<file path="src/rtl/pipeline_hazard_controller_if.sv">
// Purpose: groups the hazard-controller decode inputs, control outputs and counters.
// Latency: none, signal bundle only.
// Backpressure: none, controller outputs are level signals sampled by the pipeline.
interface pipeline_hazard_controller_if #(
  parameter int CNT_W = 16
);
  logic [4:0]       ifid_rs;
  logic [4:0]       ifid_rt;
  logic             ifid_uses_rt;
  logic             idie_mem_read;
  logic [4:0]       idie_rt;
  logic             branch_taken;
  logic             dmem_busy;
  logic             cnt_clear;
  logic             pc_hold;
  logic             ifid_hold;
  logic             ifid_flush;
  logic             idex_bubble;
  logic             pipe_freeze;
  logic [CNT_W-1:0] stall_cnt;
  logic [CNT_W-1:0] flush_cnt;
  logic [CNT_W-1:0] freeze_cnt;

  // Pipeline side: supplies hazard information, consumes the stall/flush controls.
  modport master (
    output ifid_rs, ifid_rt, ifid_uses_rt, idie_mem_read, idie_rt,
           branch_taken, dmem_busy, cnt_clear,
    input  pc_hold, ifid_hold, ifid_flush, idex_bubble, pipe_freeze,
           stall_cnt, flush_cnt, freeze_cnt
  );

  // Controller side.
  modport slave (
    input  ifid_rs, ifid_rt, ifid_uses_rt, idie_mem_read, idie_rt,
           branch_taken, dmem_busy, cnt_clear,
    output pc_hold, ifid_hold, ifid_flush, idex_bubble, pipe_freeze,
           stall_cnt, flush_cnt, freeze_cnt
  );
endinterface

</file>
<file path="src/rtl/pipeline_hazard_controller.sv">
// Purpose: ID-stage stall/flush/freeze sequencer for the 5-stage MIPS pipeline, with event counters.
// Latency: controls are combinational from inputs+state (same edge); state/counters update next edge.
// Backpressure: dmem_busy freezes the whole pipeline and pauses any pending load-use bubbles.
module pipeline_hazard_controller #(
  parameter int LOAD_STALL_CYCLES = 1,  // legal range 1..15, remain counter is 4 bits
  parameter int CNT_W             = 16
) (
  input logic                         clk,
  input logic                         reset,
  pipeline_hazard_controller_if.slave bus
);

  typedef enum logic {
    ST_RUN    = 1'b0,
    ST_LSTALL = 1'b1
  } state_t;

  // The hazard cycle itself is the first bubble, so LSTALL covers the rest.
  localparam logic [3:0]       LP_REMAIN_INIT = 4'(LOAD_STALL_CYCLES - 1);
  localparam bit               LP_MULTI       = (LOAD_STALL_CYCLES > 1);
  localparam logic [CNT_W-1:0] LP_CNT_MAX     = '1;
  localparam logic [CNT_W-1:0] LP_CNT_ONE     = {{(CNT_W-1){1'b0}}, 1'b1};

  state_t           r_state;
  state_t           w_state_nxt;
  logic [3:0]       r_remain;
  logic [3:0]       w_remain_nxt;
  logic             w_hz;
  logic             w_pc_hold;
  logic             w_ifid_hold;
  logic             w_ifid_flush;
  logic             w_idex_bubble;
  logic             w_pipe_freeze;
  logic             w_inc_stall;
  logic             w_inc_flush;
  logic             w_inc_freeze;
  logic [CNT_W-1:0] r_stall_cnt;
  logic [CNT_W-1:0] r_flush_cnt;
  logic [CNT_W-1:0] r_freeze_cnt;

  // Register $0 is hardwired, so a load into it never creates a dependency.
  assign w_hz = bus.idie_mem_read & (bus.idie_rt != 5'd0) &
                ((bus.idie_rt == bus.ifid_rs) |
                 (bus.ifid_uses_rt & (bus.idie_rt == bus.ifid_rt)));

  // State and remaining-bubble register.
  always_ff @(posedge clk or posedge reset) begin
    if (reset) begin
      r_state  <= ST_RUN;
      r_remain <= 4'd0;
    end else begin
      r_state  <= w_state_nxt;
      r_remain <= w_remain_nxt;
    end
  end

  // Priority decode: memory freeze, then branch flush, then pending bubbles, then new hazard.
  always_comb begin
    w_state_nxt   = r_state;
    w_remain_nxt  = r_remain;
    w_pc_hold     = 1'b0;
    w_ifid_hold   = 1'b0;
    w_ifid_flush  = 1'b0;
    w_idex_bubble = 1'b0;
    w_pipe_freeze = 1'b0;
    w_inc_stall   = 1'b0;
    w_inc_flush   = 1'b0;
    w_inc_freeze  = 1'b0;
    if (bus.dmem_busy) begin
      // Everything holds, including the bubble countdown.
      w_pipe_freeze = 1'b1;
      w_pc_hold     = 1'b1;
      w_ifid_hold   = 1'b1;
      w_inc_freeze  = 1'b1;
    end else if (bus.branch_taken) begin
      // The stalled instruction is on the wrong path, so pending bubbles are dropped.
      w_ifid_flush  = 1'b1;
      w_idex_bubble = 1'b1;
      w_inc_flush   = 1'b1;
      w_state_nxt   = ST_RUN;
      w_remain_nxt  = 4'd0;
    end else if (r_state == ST_LSTALL) begin
      w_pc_hold     = 1'b1;
      w_ifid_hold   = 1'b1;
      w_idex_bubble = 1'b1;
      w_inc_stall   = 1'b1;
      if (r_remain == 4'd1) begin
        w_state_nxt  = ST_RUN;
        w_remain_nxt = 4'd0;
      end else begin
        w_remain_nxt = r_remain - 4'd1;
      end
    end else if (w_hz) begin
      w_pc_hold     = 1'b1;
      w_ifid_hold   = 1'b1;
      w_idex_bubble = 1'b1;
      w_inc_stall   = 1'b1;
      if (LP_MULTI) begin
        w_state_nxt  = ST_LSTALL;
        w_remain_nxt = LP_REMAIN_INIT;
      end
    end
  end

  // Saturating event counters; clear overrides any increment in the same cycle.
  always_ff @(posedge clk or posedge reset) begin
    if (reset) begin
      r_stall_cnt  <= '0;
      r_flush_cnt  <= '0;
      r_freeze_cnt <= '0;
    end else if (bus.cnt_clear) begin
      r_stall_cnt  <= '0;
      r_flush_cnt  <= '0;
      r_freeze_cnt <= '0;
    end else begin
      if (w_inc_stall && (r_stall_cnt != LP_CNT_MAX)) begin
        r_stall_cnt <= r_stall_cnt + LP_CNT_ONE;
      end
      if (w_inc_flush && (r_flush_cnt != LP_CNT_MAX)) begin
        r_flush_cnt <= r_flush_cnt + LP_CNT_ONE;
      end
      if (w_inc_freeze && (r_freeze_cnt != LP_CNT_MAX)) begin
        r_freeze_cnt <= r_freeze_cnt + LP_CNT_ONE;
      end
    end
  end

  // Controls are forced low while reset is held so the pipeline sees no stale hold/flush.
  assign bus.pc_hold     = w_pc_hold     & ~reset;
  assign bus.ifid_hold   = w_ifid_hold   & ~reset;
  assign bus.ifid_flush  = w_ifid_flush  & ~reset;
  assign bus.idex_bubble = w_idex_bubble & ~reset;
  assign bus.pipe_freeze = w_pipe_freeze & ~reset;
  assign bus.stall_cnt   = r_stall_cnt;
  assign bus.flush_cnt   = r_flush_cnt;
  assign bus.freeze_cnt  = r_freeze_cnt;

endmodule

</file>
<file path="src/flat_wrapper.sv">
// flat-port wrapper written by rule: the top's interface ports become plain ports
module pipeline_hazard_controller_flat 
#(
  parameter int LOAD_STALL_CYCLES = 1,                                                
  parameter int CNT_W             = 16
)
  (clk, reset, bus_ifid_rs, bus_ifid_rt, bus_ifid_uses_rt, bus_idie_mem_read, bus_idie_rt, bus_branch_taken, bus_dmem_busy, bus_cnt_clear, bus_pc_hold, bus_ifid_hold, bus_ifid_flush, bus_idex_bubble, bus_pipe_freeze, bus_stall_cnt, bus_flush_cnt, bus_freeze_cnt);
  pipeline_hazard_controller_if #(.CNT_W(CNT_W)) bus_i ();
  input logic clk;
  input logic reset;
  input wire logic [$bits(bus_i.ifid_rs)-1:0] bus_ifid_rs;
  input wire logic [$bits(bus_i.ifid_rt)-1:0] bus_ifid_rt;
  input wire logic [$bits(bus_i.ifid_uses_rt)-1:0] bus_ifid_uses_rt;
  input wire logic [$bits(bus_i.idie_mem_read)-1:0] bus_idie_mem_read;
  input wire logic [$bits(bus_i.idie_rt)-1:0] bus_idie_rt;
  input wire logic [$bits(bus_i.branch_taken)-1:0] bus_branch_taken;
  input wire logic [$bits(bus_i.dmem_busy)-1:0] bus_dmem_busy;
  input wire logic [$bits(bus_i.cnt_clear)-1:0] bus_cnt_clear;
  output wire logic [$bits(bus_i.pc_hold)-1:0] bus_pc_hold;
  output wire logic [$bits(bus_i.ifid_hold)-1:0] bus_ifid_hold;
  output wire logic [$bits(bus_i.ifid_flush)-1:0] bus_ifid_flush;
  output wire logic [$bits(bus_i.idex_bubble)-1:0] bus_idex_bubble;
  output wire logic [$bits(bus_i.pipe_freeze)-1:0] bus_pipe_freeze;
  output wire logic [$bits(bus_i.stall_cnt)-1:0] bus_stall_cnt;
  output wire logic [$bits(bus_i.flush_cnt)-1:0] bus_flush_cnt;
  output wire logic [$bits(bus_i.freeze_cnt)-1:0] bus_freeze_cnt;
  assign bus_i.ifid_rs = bus_ifid_rs;
  assign bus_i.ifid_rt = bus_ifid_rt;
  assign bus_i.ifid_uses_rt = bus_ifid_uses_rt;
  assign bus_i.idie_mem_read = bus_idie_mem_read;
  assign bus_i.idie_rt = bus_idie_rt;
  assign bus_i.branch_taken = bus_branch_taken;
  assign bus_i.dmem_busy = bus_dmem_busy;
  assign bus_i.cnt_clear = bus_cnt_clear;
  assign bus_pc_hold = bus_i.pc_hold;
  assign bus_ifid_hold = bus_i.ifid_hold;
  assign bus_ifid_flush = bus_i.ifid_flush;
  assign bus_idex_bubble = bus_i.idex_bubble;
  assign bus_pipe_freeze = bus_i.pipe_freeze;
  assign bus_stall_cnt = bus_i.stall_cnt;
  assign bus_flush_cnt = bus_i.flush_cnt;
  assign bus_freeze_cnt = bus_i.freeze_cnt;
  pipeline_hazard_controller #(.LOAD_STALL_CYCLES(LOAD_STALL_CYCLES), .CNT_W(CNT_W)) u_core (.clk(clk), .reset(reset), .bus(bus_i));
endmodule
</file>
<file path="config.mk">
export PLATFORM = ihp-sg13g2
export DESIGN_NAME = pipeline_hazard_controller_flat
export DESIGN_NICKNAME = d
export VERILOG_FILES = /design/src/rtl/pipeline_hazard_controller_if.sv /design/src/rtl/pipeline_hazard_controller.sv /design/src/flat_wrapper.sv
export SDC_FILE = /design/constraint.sdc
export NUM_CORES = 1
export LEC_CHECK = 0
export BUFFER_PORTS_ARGS = -buffer_cell sg13g2_buf_2
export CAP_MARGIN = 30
export CORE_ASPECT_RATIO = 1.1
export CORE_MARGIN = 20
export CORE_UTILIZATION = 35
export CTS_CLUSTER_SIZE = 5
export DETAILED_ROUTE_END_ITERATION = 8
export PLACE_DENSITY = 0.63
export SYNTH_ARGS = -nofsm -noshare
export SYNTH_HDL_FRONTEND = slang
export SYNTH_SLANG_ARGS = --single-unit
</file>
<file path="constraint.sdc">
create_clock -name clk -period 1.95 [get_ports clk]
set_input_delay 0.39 -clock clk [delete_from_list [all_inputs] [get_ports clk]]
set_output_delay 0.39 -clock clk [all_outputs]
set_load 0.05 [all_outputs]
</file>
==> results.tsv, run 1 <==
stage	metric	value	unit
routing	wl_metal2	5750	um
synthesis	ys_types	31	
timing	maxSlewHeadroom	0.861	
setup_path	cp-start-kind	primary input	
setup_path	critPathTopFamily	compound AO/OA/AOI/OAI gates	
clocking	clk_pin_slew	50	ps
timing	finalSetupViolations	0	
grt	grt_max_degree	9	
routing	totalWireLength	10600	um
timing	worst_slew_pin_slew	348	ps
synthesis	synth_seq_area_share	0.490	
job	cap_violations	0	
setup_path	critPathBufInv	2	
synthesis	synth_top_cell_area_share	0.490	
timing	fmax	559	MHz
routing	routed_via_density	5.96	
synthesis	ys_seq_elements	53	
timing	drv_fanout	0	
setup_path	crit_fanout	3	
synthesis	synth_area_leaders	dfrbpq_1 (49%), nor2_1 (6.4%), xnor2_1 (4.9%), xor2_1 (4.9%), nand2_1 (3.6%)	
power_and_ir_drop	cellPowerDensity	325	mW/mm^2
hold_path	whs_path_depth	2	
final_layout	nets	447	
clocking	cts_tree	done	
clocking	clk_latency	230	ps
final_layout	area_growth	16.8	%
clocking	root_buffer	buf_4	
routing	routedWlPerCell	25.0	um
hold_path	hold_class	primary input to register	
synthesis	synth_most_common_cell	dfrbpq_1	
floorplanning	nWellTaps	0	
synthesis	netlist_instances	329	
setup_path	cp.arrival	1400	ps
power_and_ir_drop	seq_power_share	0.733	
setup_path	end_kind	primary output	
routing	ant_nets	0	
routing	drt_pass1_iterations	4	
timing	finalMaxSlewViolations	0	
power_and_ir_drop	p_leak	547	nW
placement	pre_cts_ws	177	ps
final_layout	multiInputGateArea	0.00249	mm^2
power_and_ir_drop	power.internal	0.00169	W
clocking	cts_made_buffers	9	
final_layout	final.fill_count	912	
timing	finalClockSkew	5.87	ps
grt	antenna_found_initial	0	
routing	highest_layer	Metal5	
routing	metal3_length	4770	um
setup_path	crit_chain	buf_2 > xor2_1 > nor4_2 > a22oi_1 > o21ai_1 > a21oi_1 > nor2_2 > buf_2	
clocking	clk_path_buf_depth	2	
final_layout	seqCellArea	0.00260	mm^2
grt	grt_usage	0.0550	
setup_path	rr_worst_depth	6	
clocking	cts_sinks	53	
floorplanning	boundaryPins	75	
floorplanning	core_area	0.0146	mm^2
setup_path	crit_required	1560	ps
final_layout	diodes	0	
floorplanning	dieHeight	169	um
timing	min_period	1790	ps
floorplanning	die_w	157	um
final_layout	drive_gt1_frac	0.214	
placement	gp_congestion	0.489	
timing	rsz0062_at_grt	no	
power_and_ir_drop	clkPwrFrac	0.205	
setup_path	slowest_delay	190	ps
power_and_ir_drop	ir_worst_vdd	0.00272	V
hold_path	whs_endpoint	u_core.bus.stall_cnt[11]	
power_and_ir_drop	power_switching	0.000322	W
floorplanning	rows	33	
synthesis	syn_nets	351	
synthesis	synth_common_cells	dfrbpq_1 (53), nor2_1 (47), nand2_1 (26)	
routing	via_count	2539	
floorplanning	die-area	0.0266	mm^2
grt	grt-ovfl-total	0	
grt	first_global_vias	2644	
placement	dp_hpwl	8550	um
clocking	holdBufCountCts	0	
clocking	htree_levels	3	
power_and_ir_drop	p_comb_frac	0.062	
clocking	cts_resized	0	
setup_path	r2r_end	u_core.bus.flush_cnt[11]	
setup_path	crit_type	primary input to primary output	
timing	fin_ws	161	ps
power_and_ir_drop	power	0.00201	W
hold_path	hold_path_startpoint	bus_cnt_clear	
synthesis	synth_area_leader_cell	dfrbpq_1	
routing	metal4_length	106	um
clocking	cts_setup_buffers	0	
grt	grt_first_pass_wirelength	16800	um
timing	hold_viol	0	
setup_path	cpMostUsedCell	buf_2	
synthesis	synthFlopType	dfrbpq_1	
setup_path	crit-reg2reg-launch	u_core.bus.flush_cnt[2]	
synthesis	synth_area	0.00530	mm^2
power_and_ir_drop	p_sw_frac	0.160	
routing	drc_errors	0	
setup_path	regToRegSetupSlack	480	ps
setup_path	slowest_stage	nor4_2	
placement	io_buffers	74	
routing	drt_iter0_drc	137	
synthesis	synth.avg_cell_area	16.1	um^2
timing	min_period_over_period	0.918	
synthesis	ys_warn_count	1	
status	outcome	completed	
floorplanning	start_util	0.363	
[power groups by stage]
| stage | clock (W) | combinational (W) | sequential, W |
|---|---|---|---|
| after floorplan | 0 | 0.0000642 | 0.00151 |
| after detailed placement | 0 | 0.000126 | 0.00150 |
| final | 0.000412 | 0.000124 | 0.00147 |
| after global placement | 0 | 0.000123 | 0.00150 |
| after global routing | 0.000470 | 0.000136 | 0.00147 |
| after CTS | 0.000430 | 0.000126 | 0.00147 |
[through the flow]
stage / utilization / hold WS, ps / instances / setup TNS (ps) / cell area (um^2)
floorplan: - / 270 / 329 / -37.1 / 5300
global placement: 0.413 / 283 / 414 / 0 / 6040
detailed placement: 0.413 / 287 / 414 / 0 / 6040
CTS: 0.423 / 280 / 426 / 0 / 6180
global route: 0.423 / 278 / 426 / 0 / 6180
finish: 0.423 / 290 / 426 / 0 / 6180
[layout make-up]
class,instances,share of cell area
clock buffer,9,0.0211
clock inverter,3,0.00264
multi-input combinational,243,0.402
inverter,24,0.0214
timing repair buffer,94,0.133
sequential,53,0.420
[cells by family (layout without fill, tap and decap cells)]
group	count (synthesis)	in the layout	synth area share
compound gates	45	45	0.0850
buf+inv	33	130	0.0408
xor+xnor	36	36	0.0987
mux	2	2	0.00685
flops	53	53	0.490
simple gates	160	160	0.279
[flip-flops by register name, indices dropped and copies added, names as in the netlist]
| signal | cells |
|---|---|
| u_core.bus.freeze_cnt | 16 |
| u_core.r_remain | 4 |
| u_core.bus.stall_cnt | 16 |
| u_core.r_state | 1 |
| u_core.bus.flush_cnt | 16 |
[per-layer routing]
metal / GRT usage / vias to the layer above
Metal4: 0 / 4
Metal3: 0.0850 / 33
Metal2: 0.141 / 1140
Metal5: 0 / -
Metal1: - / 1362
[worst max-delay path by stage]
stage	start	to	slack (ps)	cells past startpoint
2_1_floorplan	bus_idie_rt[4]	bus_pc_hold	-40	8
3_3_place_gp	bus_idie_rt[4]	bus_pc_hold	200	8
3_5_place_dp	bus_idie_rt[4]	bus_ifid_hold	180	8
4_1_cts	bus_idie_rt[4]	bus_ifid_hold	170	8
5_1_grt	bus_idie_rt[2]	bus_ifid_hold	100	8
6_report	bus_idie_rt[4]	bus_pc_hold	160	8
[cells in the final DEF (no fill, tap or decap), types with 2 or more instances in the layout]
| master | count |
|---|---|
| a221oi_1 | 2 |
| nor3_2 | 2 |
| or3_1 | 5 |
| a21oi_1 | 19 |
| nand4_1 | 11 |
| xor2_1 | 18 |
| and2_1 | 9 |
| nand3b_1 | 2 |
| inv_1 | 26 |
| dfrbpq_1 | 53 |
| nor2b_1 | 6 |
| nor4_1 | 6 |
| nor2_1 | 46 |
| o21ai_1 | 15 |
| and4_1 | 8 |
| mux2_1 | 2 |
| a21o_1 | 8 |
| buf_4 | 9 |
| buf_2 | 76 |
| buf_1 | 18 |
| and3_1 | 5 |
| nor3_1 | 16 |
| nand2_1 | 26 |
| xnor2_1 | 18 |
| nand3_1 | 12 |
(Power assumes the default switching activity.)
==> run 2: changes to the inputs <==
PLACE_DENSITY = 0.53   (was 0.63)
==> run 2 against run 1 <==
Fmax decreased by 1.0%. Clock power about the same. Hold slack got worse by 7.4 ps. Die area did not move. Sequential cell count stayed put. Global-route usage hardly changed. Final cell count up 0.94%. First-iteration DRC count decreased by 36%. Critical path depth is the same. Largest power group unchanged. Highest routed layer is now Metal4.
==> results.tsv, run 2 (synthesis gave the netlist of run 1 again) <==
stage	metric	value	unit	change
status	outcome	completed		unchanged
grt	metal2_usage	0.129		was 0.141
final_layout	layout_commonest_cell	buf_2		unchanged
routing	totalWireLength	10500	um	was 10600 um
final_layout	drive_gt1_frac	0.209		was 0.214
timing	min_period_over_period	0.927		was 0.918
grt	grt_usage	0.0551		was 0.0550
timing	fin_tns_setup	0	ps	unchanged
clocking	cts_resized	0		unchanged
grt	grt.busiest_layer	Metal2		unchanged
final_layout	fin_util	0.425		was 0.423
setup_path	crit_required	1560	ps	about the same
routing	drc_errors	0		unchanged
setup_path	end_kind	primary output		unchanged
setup_path	cpMostUsedCell	buf_2		unchanged
power_and_ir_drop	power_switching	0.000323	W	was 0.000322 W
power_and_ir_drop	p_leak	544	nW	was 547 nW
grt	grt_max_degree	9		unchanged
routing	via_count	2477		was 2539
clocking	cts_setup_buffers	0		unchanged
placement	gp_congestion	0.517		was 0.489
floorplanning	die_w	157	um	unchanged
timing	min_period	1810	ps	was 1790 ps
floorplanning	boundaryPins	75		unchanged
clocking	clk_pin_slew	50	ps	about the same
timing	worst_slew_pin_slew	367	ps	was 348 ps
timing	finalMaxSlewViolations	0		unchanged
final_layout	fin_cells	430		was 426
hold_path	hold_class	primary input to register		unchanged
power_and_ir_drop	ir_worst_vdd	0.00353	V	was 0.00272 V
timing	finalClockSkew	5.99	ps	was 5.87 ps
final_layout	diodes	0		unchanged
placement	dp.cells	418		was 414
grt	grt_first_pass_wirelength	16500	um	was 16800 um
placement	pre_cts_ws	142	ps	was 177 ps
final_layout	final_cell_mix	buf_2 (75), dfrbpq_1 (53), nor2_1 (46)		was buf_2 (76), dfrbpq_1 (53), nor2_1 (46)
routing	routedWlPerCell	24.5	um	was 25.0 um
floorplanning	nWellTaps	0		unchanged
grt	first_global_vias	2612		was 2644
setup_path	cp-start-kind	primary input		unchanged
setup_path	cp.arrival	1420	ps	was 1400 ps
timing	finalSetupViolations	0		unchanged
setup_path	crit_fanout	3		unchanged
routing	drt_iter0_drc	88		was 137
grt	antenna_found_initial	0		unchanged
placement	dp_hpwl	8410	um	was 8550 um
timing	rsz0062_at_grt	no		unchanged
job	cap_violations	0		unchanged
floorplanning	die-area	0.0266	mm^2	unchanged
final_layout	area_growth	17.3	%	was 16.8%
clocking	cts_made_buffers	9		unchanged
final_layout	final.fill_count	924		was 912
setup_path	crit_type	primary input to primary output		unchanged
floorplanning	start_util	0.363		unchanged
setup_path	crit_chain	buf_2 > xor2_1 > nor4_2 > a22oi_1 > o21ai_1 > a21oi_1 > nor2_2 > buf_2		unchanged
power_and_ir_drop	p_comb_frac	0.062		about the same
clocking	htree_levels	3		unchanged
clocking	cts_tree	done		unchanged
routing	ant_nets	0		unchanged
timing	fmax	553	MHz	was 559 MHz
timing	drv_fanout	0		unchanged
setup_path	slowest_stage	nor4_2		unchanged
floorplanning	dieHeight	169	um	unchanged
setup_path	slowest_delay	180	ps	was 190 ps
clocking	clk_latency	240	ps	was 230 ps
power_and_ir_drop	cellPowerDensity	324	mW/mm^2	was 325 mW/mm^2
clocking	cts_sinks	53		unchanged
routing	drt_pass1_iterations	4		unchanged
final_layout	nets	451		was 447
placement	io_buffers	74		unchanged
power_and_ir_drop	power.internal	0.00169	W	about the same
timing	hold_viol	0		unchanged
grt	grt-ovfl-total	0		unchanged
timing	fin_ws	143	ps	was 161 ps
floorplanning	core_area	0.0146	mm^2	unchanged
clocking	clk_path_buf_depth	2		unchanged
grt	use_metal3	0.0947		was 0.0850
routing	routed_via_density	5.76		was 5.96
clocking	root_buffer	buf_4		unchanged
timing	maxSlewHeadroom	0.854		was 0.861
power_and_ir_drop	seq_power_share	0.733		about the same
floorplanning	rows	33		unchanged
power_and_ir_drop	clkPwrFrac	0.205		about the same
power_and_ir_drop	p_sw_frac	0.160		about the same
timing	hold-worst-slack	283	ps	was 290 ps
clocking	holdBufCountCts	0		unchanged
grt	metal4_usage	0		unchanged
==> run 2: changes by cell type in the layout (fill, tap and decap cells not counted), sizes merged <==
cell	delta
buf	+4
==> run 2: layout make-up <==
type                            instances  area, um^2  share of cell area
Sequential cell                        53        2600               0.418
Multi-Input combinational cell        243        2490               0.401
Timing Repair Buffer                   98         847               0.136
Inverter                               24         132              0.0213
Clock buffer                            9         131              0.0210
Clock inverter                          3        16.3             0.00263
==> run 2: final timing paths <==
check | startpoint | end | slack [ps] | cells past startpoint
setup / recovery | bus_idie_rt[4] | bus_pc_hold | 140 | 8
hold / removal | bus_cnt_clear | u_core.bus.stall_cnt[12] | 280 | 2
setup reg to reg | u_core.bus.stall_cnt[9] | u_core.bus.stall_cnt[7] | 510 | 6
hold reg to reg | u_core.r_remain[3] | u_core.r_remain[3] | 300 | 1
max in group asynchronous | reset | u_core.bus.stall_cnt[12] | 800 | 5
min in group asynchronous | reset | u_core.bus.flush_cnt[13] | 550 | 3
==> run 2: metrics by stage <==
stage,total power (W),instance area [um^2]
after floorplan,0.00157,5300
after global placement,0.00162,6060
after detailed placement,0.00162,6060
after CTS,0.00204,6210
after global routing,0.00208,6210
final,0.00201,6210
==> run 2: layer usage <==
| metal | wire, um | up-vias |
|---|---|---|
| Metal4 | 21 | 0 |
| Metal3 | 5100 | 5 |
| Metal1 | - | 1366 |
| Metal2 | 5400 | 1106 |
| Metal5 | 0 | - |
==> run 2: worst max-delay path: cells and delay by family <==
family	cells	cell delay, ps
xor gates and xnor gates	1	110
and+or+nand+nor	2	250
AOI/OAI and AO/OA	3	440
buffers and inverters	2	240
==> run 2: power by group through the flow <==
| stage | Combinational (W) | Sequential (W) | Clock, W |
|---|---|---|---|
| finish | 0.000124 | 0.00147 | 0.000413 |
| global route | 0.000137 | 0.00147 | 0.000471 |
| CTS | 0.000127 | 0.00147 | 0.000438 |
| detailed placement | 0.000127 | 0.00150 | 0 |
| floorplan | 0.0000642 | 0.00151 | 0 |
| global placement | 0.000125 | 0.00150 | 0 |
==> run 3: changes to the inputs <==
CORE_UTILIZATION = 50   (was 35)
PLACE_DENSITY = 0.73   (was 0.53)
REMOVE_ABC_BUFFERS = 1   (was unset)
==> run 3 against run 2 <==
Design area fell by 0.70%. Via count rose by 1.9%. Clock power fell by 3%. Sequential cell count did not move. Register-to-register slack got worse by 60 ps. First-iteration DRC count rose by 68%. Fmax rose by 2.4%. Sequential share of layout area rose by 0.30 points.
==> results.tsv, run 3 (synthesis gave the netlist of run 1 again) <==
stage	metric	value	unit	change
status	outcome	completed		unchanged
setup_path	regToRegSetupSlack	450	ps	was 510 ps
job	cap_violations	0		unchanged
timing	worst_slew_pin_slew	326	ps	was 367 ps
final_layout	final.fill_count	539		was 924
routing	routed_via_density	5.94		was 5.76
power_and_ir_drop	cellPowerDensity	324	mW/mm^2	about the same
grt	grt_usage	0.0708		was 0.0551
final_layout	diodes	0		unchanged
hold_path	whs_endpoint	u_core.r_remain[2]		was u_core.bus.stall_cnt[12]
clocking	cts_made_buffers	9		unchanged
grt	grt-ovfl-total	0		unchanged
floorplanning	core_area	0.00999	mm^2	was 0.0146 mm^2
floorplanning	die_w	138	um	was 157 um
final_layout	area_growth	16.4	%	was 17.3%
timing	fin_ws	185	ps	was 143 ps
routing	totalWireLength	10400	um	was 10500 um
clocking	holdBufCountCts	0		unchanged
clocking	cts_sinks	53		unchanged
setup_path	crit_required	1560	ps	about the same
power_and_ir_drop	p_leak	263	nW	was 544 nW
final_layout	drive_gt1_frac	0.205		was 0.209
setup_path	crit-reg2reg-launch	u_core.bus.stall_cnt[9]		unchanged
routing	ant_nets	0		unchanged
routing	drt_iter0_drc	148		was 88
hold_path	hold_class	register to register		was primary input to register
setup_path	cp.arrival	1370	ps	was 1420 ps
timing	min_period	1760	ps	was 1810 ps
hold_path	hold_path_startpoint	u_core.r_remain[2]		was bus_cnt_clear
clocking	root_buffer	buf_4		unchanged
final_layout	layout_commonest_cell	buf_2		unchanged
floorplanning	boundaryPins	75		unchanged
timing	finalSetupViolations	0		unchanged
clocking	cts_tree	done		unchanged
hold_path	whs_path_depth	2		unchanged
timing	finalMaxSlewViolations	0		unchanged
final_layout	final_cell_mix	buf_2 (74), dfrbpq_1 (53), nor2_1 (47)		was buf_2 (75), dfrbpq_1 (53), nor2_1 (46)
routing	drc_errors	0		unchanged
final_layout	fin_util	0.617		was 0.425
grt	antenna_found_initial	0		unchanged
placement	dp_hpwl	8260	um	was 8410 um
clocking	clk_latency	230	ps	was 240 ps
clocking	clk_pin_slew	50	ps	about the same
floorplanning	die-area	0.0204	mm^2	was 0.0266 mm^2
timing	hold_viol	0		unchanged
floorplanning	start_util	0.530		was 0.363
timing	drv_fanout	0		unchanged
grt	grt_first_pass_wirelength	16500	um	about the same
setup_path	crit_type	primary input to primary output		unchanged
timing	rsz0062_at_grt	no		unchanged
placement	gp_congestion	0.560		was 0.517
routing	metal4_length	117	um	was 21 um
routing	via_count	2523		was 2477
placement	pre_cts_ws	199	ps	was 142 ps
final_layout	nets	446		was 451
setup_path	rr_worst_depth	6		unchanged
timing	min_period_over_period	0.905		was 0.927
setup_path	end_kind	primary output		unchanged
routing	drt_pass1_iterations	4		unchanged
power_and_ir_drop	power	0.00200	W	was 0.00201 W
timing	finalClockSkew	4.19	ps	was 5.99 ps
clocking	clk_path_buf_depth	2		unchanged
placement	io_buffers	74		unchanged
routing	routedWlPerCell	24.4	um	was 24.5 um
clocking	htree_levels	3		unchanged
routing	wl_metal2	5530	um	was 5400 um
grt	first_global_vias	2617		was 2612
timing	fmax	567	MHz	was 553 MHz
timing	hold-worst-slack	305	ps	was 283 ps
routing	metal3_length	4730	um	was 5100 um
floorplanning	rows	27		was 33
setup_path	cp-start-kind	primary input		unchanged
power_and_ir_drop	ir_worst_vdd	0.00271	V	was 0.00353 V
floorplanning	dieHeight	148	um	was 169 um
floorplanning	nWellTaps	0		unchanged
clocking	cts_resized	0		unchanged
setup_path	r2r_end	u_core.bus.stall_cnt[7]		unchanged
grt	grt_max_degree	9		unchanged
clocking	cts_setup_buffers	0		unchanged
timing	maxSlewHeadroom	0.870		was 0.854
setup_path	crit_fanout	3		unchanged
## run 3: layout make-up
| class | count | area (um^2) | share of cell area |
|---|---|---|---|
| clock buffers | 9 | 131 | 0.0212 |
| multi-input cells | 243 | 2480 | 0.403 |
| flip-flops and latches | 53 | 2600 | 0.421 |
| clock inverters | 3 | 16.3 | 0.00265 |
| inverters | 24 | 131 | 0.0212 |
| repair buffers | 93 | 809 | 0.131 |
## run 3: where the power goes
| group | internal, W | switching [W] |
|---|---|---|
| clock network | 0.000175 | 0.000226 |
| logic | 0.0000415 | 0.0000813 |
| registers | 0.00147 | 0.00000457 |
## run 3: worst max path at each step
stage,from,to,slack [ps],depth (start not counted)
6_report,bus_idie_rt[4],bus_pc_hold,190,8
4_1_cts,bus_idie_rt[4],bus_pc_hold,190,8
3_5_place_dp,bus_idie_rt[2],bus_pc_hold,200,8
5_1_grt,bus_idie_rt[2],bus_ifid_hold,80,8
3_3_place_gp,bus_idie_rt[4],bus_ifid_hold,220,8
2_1_floorplan,bus_idie_rt[4],bus_ifid_hold,-350,6
## run 3: critical path: stages
cell and delay (ps):
buf_2 80, xor2_1 110, nor4_2 180, a22oi_1 120, o21ai_1 130, a21oi_1 90, nor2_1 90, buf_2 170
## run 3: metrics by stage
step / setup TNS (ps) / instances / cell area, um^2
final: 0 / 425 / 6170
after floorplan: -750 / 320 / 5210
after global routing: 0 / 425 / 6170
after detailed placement: 0 / 413 / 6020
after CTS: 0 / 425 / 6170
after global placement: 0 / 413 / 6020
## run 3: metal layers
layer | track usage | part of all wire
Metal2 | 0.179 | 0.53
Metal3 | 0.113 | 0.46
Metal4 | 0 | 0.011
Metal5 | 0 | 0
